### config.mk
export PLATFORM = asap7
export DESIGN_NAME = ss2_bus_arbiter
export DESIGN_NICKNAME = d
export VERILOG_FILES = /design/src/rtl/ss2_arb_pkg.sv /design/src/rtl/ss2_arb_bus_seq.sv /design/src/rtl/ss2_bus_arbiter.sv
export SDC_FILE = /design/constraint.sdc
export NUM_CORES = 1
export LEC_CHECK = 0
export BUFFER_PORTS_ARGS = -buffer_cell BUFx2_ASAP7_75t_R
export CELL_PAD_IN_SITES_DETAIL_PLACEMENT = 1
export CELL_PAD_IN_SITES_GLOBAL_PLACEMENT = 2
export CORE_ASPECT_RATIO = 1.5
export CORE_MARGIN = 2
export CORE_UTILIZATION = 32
export CORNER = WC
export DETAILED_ROUTE_END_ITERATION = 12
export GPL_ROUTABILITY_DRIVEN = 0
export GPL_TIMING_DRIVEN = 0
export PLACE_DENSITY_LB_ADDON = 0.3
export SKIP_LAST_GASP = 1
export SLEW_MARGIN = 0
export SYNTH_ARGS = -nofsm -noshare
export SYNTH_HDL_FRONTEND = slang
export SYNTH_SLANG_ARGS = --single-unit
### constraint.sdc
# times in ps, capacitances in fF
create_clock -name clk -period 650 [get_ports clk]
set_input_delay 130 -clock clk [delete_from_list [all_inputs] [get_ports clk]]
set_output_delay 130 -clock clk [all_outputs]
set_load 0.5 [all_outputs]
### src/rtl/ss2_arb_pkg.sv
// Shared types and constants for the two-requester SS2 register-bus arbiter.
package ss2_arb_pkg;

  typedef enum logic [1:0] {
    IDLE   = 2'd0,
    SETUP  = 2'd1,
    STROBE = 2'd2,
    HOLD   = 2'd3
  } arb_state_e;

  localparam logic REQ0 = 1'b0;
  localparam logic REQ1 = 1'b1;

  // Wide enough for the largest legal strobe length (15).
  localparam int unsigned STRB_CNT_W = 4;

endpackage

### src/rtl/ss2_arb_bus_seq.sv
// SETUP/STROBE/HOLD bus timing sequencer; all bus control outputs are registered.
module ss2_arb_bus_seq
  import ss2_arb_pkg::*;
#(
  parameter int unsigned pSTROBE_CYCLES = 2
) (
  input  logic clk,
  input  logic reset,
  input  logic start_i,
  input  logic wr_i,
  output logic busy_o,
  output logic bus_cen_o,
  output logic bus_rdn_o,
  output logic bus_wrn_o,
  output logic strobe_done_c_o
);

  arb_state_e            state_q, state_d;
  logic [STRB_CNT_W-1:0] cnt_q, cnt_d;
  logic                  busy_q, cen_q, rdn_q, wrn_q;

  // Counter holds the number of strobe cycles still to go after the current one.
  always_comb begin
    state_d         = state_q;
    cnt_d           = cnt_q;
    strobe_done_c_o = 1'b0;
    unique case (state_q)
      IDLE: begin
        if (start_i) state_d = SETUP;
      end
      SETUP: begin
        state_d = STROBE;
        cnt_d   = STRB_CNT_W'(pSTROBE_CYCLES - 1);
      end
      STROBE: begin
        if (cnt_q == '0) begin
          state_d         = HOLD;
          strobe_done_c_o = 1'b1;
        end else begin
          cnt_d = cnt_q - STRB_CNT_W'(1);
        end
      end
      HOLD: begin
        state_d = IDLE;
      end
      default: begin
        state_d = IDLE;
      end
    endcase
  end

  // Outputs are decoded from the next state so they change on the same edge as the state.
  always_ff @(posedge clk) begin
    if (reset) begin
      state_q <= IDLE;
      cnt_q   <= '0;
      busy_q  <= 1'b0;
      cen_q   <= 1'b1;
      rdn_q   <= 1'b1;
      wrn_q   <= 1'b1;
    end else begin
      state_q <= state_d;
      cnt_q   <= cnt_d;
      busy_q  <= (state_d != IDLE);
      cen_q   <= !((state_d == SETUP) || (state_d == STROBE));
      rdn_q   <= !((state_d == STROBE) && !wr_i);
      wrn_q   <= !((state_d == STROBE) && wr_i);
    end
  end

  assign busy_o    = busy_q;
  assign bus_cen_o = cen_q;
  assign bus_rdn_o = rdn_q;
  assign bus_wrn_o = wrn_q;

endmodule

### src/rtl/ss2_bus_arbiter.sv
// Round-robin arbiter sharing one 8-bit register bus between two requesters.
// Define SS2_ARB_LOCK_EN to let the owner keep the grant while its lock is high at HOLD.
module ss2_bus_arbiter
  import ss2_arb_pkg::*;
#(
  parameter int unsigned pADDR_WIDTH    = 32,
  parameter int unsigned pSTROBE_CYCLES = 2
) (
  input  logic                   clk,
  input  logic                   reset,
  input  logic                   r0_req,
  input  logic                   r0_wr,
  input  logic [pADDR_WIDTH-1:0] r0_addr,
  input  logic [7:0]             r0_wdata,
  input  logic                   r0_lock,
  output logic                   r0_ack,
  output logic [7:0]             r0_rdata,
  input  logic                   r1_req,
  input  logic                   r1_wr,
  input  logic [pADDR_WIDTH-1:0] r1_addr,
  input  logic [7:0]             r1_wdata,
  input  logic                   r1_lock,
  output logic                   r1_ack,
  output logic [7:0]             r1_rdata,
  output logic [pADDR_WIDTH-1:0] bus_addr,
  output logic [7:0]             bus_wdata,
  input  logic [7:0]             bus_rdata,
  output logic                   bus_cen,
  output logic                   bus_rdn,
  output logic                   bus_wrn,
  output logic                   busy,
  output logic                   owner
);

`ifdef SS2_ARB_LOCK_EN
  localparam bit LOCK_EN = 1'b1;
`else
  localparam bit LOCK_EN = 1'b0;
`endif

  logic                   start_c, win_c, strobe_done_c, hold_c;
  logic                   owner_q, lock_q, wr_q, ack0_q, ack1_q;
  logic [pADDR_WIDTH-1:0] addr_q;
  logic [7:0]             wdata_q, rdata0_q, rdata1_q;

  // Arbitration only while the sequencer is idle; lock overrides round-robin on a tie.
  always_comb begin
    start_c = 1'b0;
    win_c   = owner_q;
    if (!busy && (r0_req || r1_req)) begin
      start_c = 1'b1;
      if (r0_req && r1_req) win_c = (LOCK_EN && lock_q) ? owner_q : !owner_q;
      else                  win_c = r1_req ? REQ1 : REQ0;
    end
  end

  assign hold_c = ack0_q | ack1_q;

  always_ff @(posedge clk) begin
    if (reset) begin
      owner_q  <= REQ1;
      lock_q   <= 1'b0;
      wr_q     <= 1'b0;
      addr_q   <= '0;
      wdata_q  <= '0;
      rdata0_q <= '0;
      rdata1_q <= '0;
      ack0_q   <= 1'b0;
      ack1_q   <= 1'b0;
    end else begin
      if (start_c) begin
        owner_q <= win_c;
        wr_q    <= (win_c == REQ1) ? r1_wr    : r0_wr;
        addr_q  <= (win_c == REQ1) ? r1_addr  : r0_addr;
        wdata_q <= (win_c == REQ1) ? r1_wdata : r0_wdata;
      end
      ack0_q <= strobe_done_c && (owner_q == REQ0);
      ack1_q <= strobe_done_c && (owner_q == REQ1);
      if (strobe_done_c && !wr_q) begin
        if (owner_q == REQ1) rdata1_q <= bus_rdata;
        else                 rdata0_q <= bus_rdata;
      end
      if (hold_c) lock_q <= LOCK_EN && ((owner_q == REQ1) ? r1_lock : r0_lock);
    end
  end

  ss2_arb_bus_seq #(
    .pSTROBE_CYCLES(pSTROBE_CYCLES)
  ) u_seq (
    .clk            (clk),
    .reset          (reset),
    .start_i        (start_c),
    .wr_i           (wr_q),
    .busy_o         (busy),
    .bus_cen_o      (bus_cen),
    .bus_rdn_o      (bus_rdn),
    .bus_wrn_o      (bus_wrn),
    .strobe_done_c_o(strobe_done_c)
  );

  assign owner     = owner_q;
  assign bus_addr  = addr_q;
  assign bus_wdata = wdata_q;
  assign r0_ack    = ack0_q;
  assign r1_ack    = ack1_q;
  assign r0_rdata  = rdata0_q;
  assign r1_rdata  = rdata1_q;

endmodule

==> metrics.csv, run 1 <==
metric,value,unit
cp_common_cell,BUFx6f,
syn_inst,437,
die_area,281.7,um2
postCtsSetupBuffers,0,
placed_area,66.50,um2
design_area,68.88,um2
synth.distinct_cells,29,
dp_hpwl,1315,um
grt_start_max_net_pins,13,
clkLatencyLatePin,91,ps
cts_resized,0,
clock_sinks,70,
yosysWarnings,1,
min_path_type,in2reg,
power_frac_seq,37.5,%
r2r_start,u_seq.cnt_q[1],
worst_slew_pin_slew,95.20,ps
regToRegSetupSlack,243,ps
grt_use_total,6.841,%
ys_ff_latch,70,
start_util,32.64,%
crit_start,u_seq.cnt_q[1],
arrival,481,ps
route.m4.wl,155,um
cts_made_buffers,9,
cp_cell_sequence,NAND2x2 -> OR4x1 -> BUFx6f -> NOR2x1 -> OA211x2 -> BUFx6f,
switchingPower,0.0001232,W
core,158.7,um2
min-delay-start,bus_rdata[4],
routedWlPerCell,2.259,um
skew,5.502,ps
fin_total_pwr,0.0003928,W
setup-tns-final,0,ps
irDropWorstVdd,0.002172,V
clkPwrFrac,23.6,%
yosys-top-cells-count,"94 x OR3x1, 74 x INVx1, 70 x DFFHQNx1, 51 x NAND2x1, 43 x AND4x1",
crit_fanout,9,
grt_pass1_vias,4523,
h-tree-depth,3,
startpoint_type,flip-flop,
clk_pin_slew,35,ps
cts_buffer_depth,2,
final_antenna_net_count,0,
num_vias,4385,
slew_headroom,70.25,%
wl_m2,574,um
synth_nets,533,
rsz0062_at_grt,false,
drv_cap,0,
timing.final.hold_violations,0,
grt_pass1_wl,2454,um
setup_violations,0,
num_io_pins,159,
die_h,19.58,um
ys_top_cells_by_area,"DFFHQNx1 39%, OR3x1 16%, NAND2x1 8.6%, AND4x1 8.5%, INVx1 6.2%",
synth_ff_type,DFFHQNx1,
wl_m3,746,um
avgSynthCellArea,0.1185,um2
first_pass_iters,4,
rows,57,
reg2reg_depth,6,
globalRouteOverflowTotal,0,
slowest_stage,DFFHQNx1,
synth_top_area_share,39.40,%
antenna_cells,0,
leakage,878.0,nW
critPathKind,reg2reg,
status,"complete, no violations",
crit_required,723,ps
fin_crit_sh,62.68,%
drc_errors,0,
worst_r2r_endpoint,r1_rdata[2],
drt_iter0_markers,68,
pwr-share-comb,38.9,%
whs_path_depth,4,
via_per_inst,6.073,
hold_buffers,0,
wirelength,1631,um
async_flop_share,0,%
die_x,14.39,um
yosysTopAreaCell,DFFHQNx1,
crit_path_end_kind,flip-flop,
port_buffers,156,
netlist_area,51.80,um2
cts_tree,done,
max_stage_delay,117,ps
finalCriticalPeriod,407.4,ps
area_growth_syn_to_layout,32.96,%
powerDensity,5702,mW/mm2
fin_nets,700,
slew_viol_final,0,
seq_area_frac_synth,39.40,%
p_sw_share,31.38,%
clk_root_buffer_cell,BUFx4,
hold_end,r1_rdata[4],
intPower,0.0002687,W
max_freq,2454,MHz
drive_gt1_share,41.28,%
synth_most_common_cell,OR3x1,
## power by group through the flow
stage,sequential (W),combinational (W),clock [W]
global placement,0.000151,0.000153,0
CTS,0.000148,0.000155,0.0000943
global route,0.000149,0.000163,0.0000971
detailed placement,0.000152,0.000155,0
finish,0.000147,0.000153,0.0000925
floorplan,0.000150,0.000111,0
## cell families after synthesis
group	Yosys count	synth area share, %
DFF	70	39.40
xor gates and xnor gates	1	0.3096
and+or+nand+nor	215	38.19
buffers and inverters	126	16.55
AOI/OAI and AO/OA	24	5.291
adders and majority gates	1	0.2533
## through the flow
| stage | instances | hold WS [ps] | utilization, % | worst slack, ps |
|---|---|---|---|---|
| 2_1_floorplan | 437 | 96.67 | - | 274.1 |
| 3_3_place_gp | 707 | 98.58 | 41.89 | 199.1 |
| 3_5_place_dp | 707 | 98.97 | 41.89 | 198.2 |
| 4_1_cts | 722 | 80.80 | 43.39 | 238.6 |
| 5_1_grt | 722 | 81.68 | 43.39 | 223.2 |
| 6_report | 722 | 82.87 | 43.39 | 242.6 |
## how the worst max path moves through the flow
stage | to | slack (ps) | cells past startpoint
detailed placement | bus_addr[20] | 198 | 6
global placement | bus_addr[16] | 199 | 6
finish | r1_rdata[2] | 243 | 6
CTS | r1_rdata[2] | 239 | 6
floorplan | r0_rdata[7] | 274 | 7
global route | r1_rdata[0] | 223 | 6
## layout by cell type, fill, tap and decap left out
master / netlist / layout
AND2x2: 3 / 3
AND3x1: 6 / 6
AND4x1: 43 / 43
AND5x1: 1 / 1
AO21x1: 1 / 1
AOI21x1: 3 / 3
BUFx10: 0 / 2
BUFx12f: 1 / 1
BUFx2: 26 / 182
BUFx24: 0 / 2
BUFx3: 6 / 6
BUFx4: 0 / 9
BUFx5: 1 / 1
BUFx6f: 17 / 17
DFFHQNx1: 70 / 70
INVx1: 74 / 74
INVx2: 1 / 1
INVx3: 0 / 1
INVx5: 0 / 1
MAJx2: 1 / 1
NAND2x1: 51 / 51
NAND2x2: 1 / 1
NAND3x1: 1 / 1
NOR2x1: 4 / 4
OA211x2: 16 / 16
OA21x2: 2 / 2
OAI21x1: 2 / 2
OR2x2: 2 / 2
OR3x1: 94 / 94
OR4x1: 6 / 6
OR4x2: 1 / 1
OR5x1: 1 / 1
OR5x2: 1 / 1
XNOR2x2: 1 / 1
## state kept, by name, indices dropped and copies added, names as in the netlist
signal,count
bus_addr,32
bus_wdata,8
owner,1
r0_ack,1
r0_rdata,8
r1_ack,1
r1_rdata,8
u_seq.bus_cen_o,1
u_seq.bus_rdn_o,1
u_seq.bus_wrn_o,1
u_seq.busy_o,1
u_seq.cnt_q,4
u_seq.state_q,2
wr_q,1
## cell type report
cell class	count	area, um2
fill	1144	89.86
multi-input combinational	241	22.82
sequential	70	20.41
timing repair buffer	156	11.37
buffer	51	5.278
tap	114	3.324
inverter	75	3.295
clock buffer	13	2.202
clock inverter	2	0.1750
## critical path: cells and delay by family (launching register included)
| kind | cells | cell delay (ps) |
|---|---|---|
| compound gates | 1 | 60 |
| buf+inv | 2 | 60 |
| flops | 1 | 117 |
| simple gates | 3 | 151 |
## metal layers
metal | track usage (%) | part of all wire (%) | up-vias
M6 | 0 | 0 | 0
M4 | 3.282 | 9.5 | 109
M3 | 13.35 | 46 | 253
M1 | - | - | 1772
M5 | 4.241 | 9.5 | 0
M7 | 0 | 0 | -
M2 | 12.78 | 35 | 2251
Note: power is estimated with default switching activity, not from simulation.
==> inputs of run 2 (changes only) <==
Settings changed: CORE_UTILIZATION 32 to 30.
Clock period 650 ps to 380 ps, I/O delays scaled along.
==> run 2 against run 1 <==
Combinational power increased by 78%. Clock skew fell by 0.56 ps. Largest power group unchanged. Critical path type unchanged. Via count is 2.5% higher. Critical path depth rose by 1. Critical endpoint is now r0_rdata[6]. Utilization shrank 2.1 points.
==> metrics.csv, run 2 (synthesis gave the netlist of run 1 again) <==
metric,value,unit,change
wl_m2,614,um,+7.0%
start_util,30.57,%,-2.1 points
port_buffers,156,,unchanged
cp_common_cell,BUFx6f,,
min_path_type,in2reg,,
critPathKind,reg2reg,,
max_stage_delay,98,ps,-19 ps
crit_required,457,ps,-267 ps
die_h,20.09,um,+2.6%
num_vias,4495,,+2.5%
max_freq,2698,MHz,+9.9%
cts_tree,done,,
leakage,896.2,nW,+2.1%
h-tree-depth,3,,unchanged
cts_buffer_depth,2,,unchanged
crit_start,u_seq.cnt_q[0],,
grt_start_max_net_pins,13,,unchanged
intPower,0.0004447,W,+66%
slew_viol_final,0,,unchanged
drv_cap,0,,unchanged
routedWlPerCell,2.232,um,-1.2%
dp_hpwl,1315,um,about the same
slew_headroom,66.90,%,-3.3 points
skew,4.942,ps,-0.5603 ps
crit_path_end_kind,flip-flop,,
fin_crit_sh,97.55,%,+35 points
wirelength,1652,um,+1.3%
regToRegSetupSlack,9,ps,-233 ps
core,169.5,um2,+6.8%
fillers,1193,,+4.3%
powerDensity,9445,mW/mm2,+66%
p_sw_share,32.52,%,+1.1 points
drt_iter0_markers,50,,-26%
reg2reg_depth,7,,+1
final_cell_mix,"191 x BUFx2, 94 x OR3x1, 74 x INVx1, 70 x DFFHQNx1, 51 x NAND2x1",,
grt_pass1_vias,4585,,+1.4%
highest_layer,M5,,
slowest_stage,DFFHQNx1,,
final-seq-area,20.41,um2,unchanged
status,"complete, no violations",,
first_pass_iters,2,,-2
dp.cells,711,,+0.57%
r2r_start,u_seq.cnt_q[0],,
wl_m3,723,um,-3.1%
instances_no_fill,740,,+2.5%
grt_pass1_wl,2443,um,-0.45%
irDropWorstVdd,0.002674,V,+23%
worst_r2r_endpoint,r0_rdata[6],,
die_area,296.0,um2,+5.0%
clk_pin_slew,36,ps,about the same
cts_made_buffers,9,,unchanged
drive_gt1_share,42.93,%,+1.6 points
switchingPower,0.0002148,W,+74%
largest_register_ffs,32,,unchanged
multi_input_area,22.89,um2,+0.32%
num_io_pins,159,,unchanged
power_frac_seq,37.9,%,+0.4 points
globalRouteOverflowTotal,0,,unchanged
drc_errors,0,,unchanged
grt_use_total,6.573,%,-0.27 points
rows,59,,+3.5%
crit_fanout,10,,+1
rsz0062_at_grt,true,,
worst_slew_pin_slew,105.9,ps,+10.71 ps
fin_nets,713,,+1.9%
critical_path_depth,7,,+1
clk_root_buffer_cell,BUFx4,,
die_x,14.73,um,+2.4%
route.m4.wl,149,um,-3.9%
setup_violations,0,,unchanged
clkLatencyLatePin,92,ps,about the same
via_per_inst,6.074,,about the same
startpoint_type,flip-flop,,
cp_cell_sequence,NAND2x2 -> OR5x1 -> BUFx6f -> BUFx12f -> NAND2x1 -> OA211x2 -> BUFx6f,,
clkPwrFrac,21.0,%,-2.6 points
timing.critical_path.buf_inv,3,,+1
pwr-share-comb,41.2,%,+2.3 points
setup-tns-final,0,ps,unchanged
arrival,447,ps,-33 ps
cp_top_family,simple AND/OR/NAND/NOR gates,,
antenna_cells,0,,unchanged
final_antenna_net_count,0,,unchanged
final_common_cell,BUFx2,,
timing.final.hold_violations,0,,unchanged
cp-endpoint,r0_rdata[6],,
finalCriticalPeriod,370.7,ps,-36.76 ps
clock_sinks,70,,unchanged
area_growth_syn_to_layout,34.96,%,
## run 2: cell types whose count changed in the layout (fill, tap and decap cells not counted), sizes merged
cell  before  now
BUF      220  233
INV       77   78
## run 2: cell type report
type | count | area share (%)
Multi-Input combinational cell | 241 | 32.74
Tap cell | 118 | 4.922
Buffer | 51 | 7.675
Clock inverter | 3 | 0.3545
Timing Repair Buffer | 169 | 17.83
Inverter | 75 | 4.713
Clock buffer | 13 | 2.565
Sequential cell | 70 | 29.20
## run 2: worst min-delay path by stage
stage	from	to	slack, ps	cells past startpoint
after floorplan	bus_addr[0]	bus_addr[0]	97	2
after global placement	bus_addr[6]	bus_addr[6]	99	2
after detailed placement	bus_addr[27]	bus_addr[27]	99	2
after CTS	bus_rdata[4]	r1_rdata[4]	26	4
after global routing	bus_rdata[4]	r1_rdata[4]	25	4
final	bus_rdata[4]	r1_rdata[4]	27	4
## run 2: worst reg2reg max path, stage delays in order, from the launching register on
cell and delay (ps):
DFFHQNx1 98, NAND2x2 27, OR5x1 79, BUFx6f 38, BUFx12f 30, NAND2x1 16, OA211x2 44, BUFx6f 24
## run 2: power groups by stage
stage / Clock, W / Sequential (W) / Combinational [W]
after CTS: 0.000142 / 0.000251 / 0.000269
after detailed placement: 0 / 0.000259 / 0.000264
final: 0.000139 / 0.000250 / 0.000272
after floorplan: 0 / 0.000256 / 0.000190
after global routing: 0.000148 / 0.000252 / 0.000288
after global placement: 0 / 0.000259 / 0.000262
## run 2: routing by layer
layer | vias up | GRT usage (%)
M3 | 269 | 12.34
M6 | 0 | 0
M1 | 1799 | -
M5 | 0 | 4.317
M2 | 2321 | 12.92
M7 | - | 0
M4 | 106 | 2.862
## run 2: what timing repair did
item / in CTS / in global routing
hold buffers: 0 / 0
pin swaps: 0 / 2
gates resized for setup: 2 / 3
setup buffers: 5 / 8
setup endpoints to repair: 51 / 42
## run 2: per-stage QoR
step | total power [W] | hold slack (ps) | util, % | cell area [um2] | setup slack, ps
2_1_floorplan | 0.0004461 | 96.67 | - | 51.80 | 4.074
3_3_place_gp | 0.0005210 | 98.76 | 39.31 | 66.62 | -22.84
3_5_place_dp | 0.0005237 | 99.18 | 39.31 | 66.62 | -23.73
4_1_cts | 0.0006618 | 26.23 | 40.77 | 69.09 | 2.550
5_1_grt | 0.0006880 | 25.29 | 41.25 | 69.91 | -2.365
6_report | 0.0006603 | 27.18 | 41.25 | 69.91 | 9.316
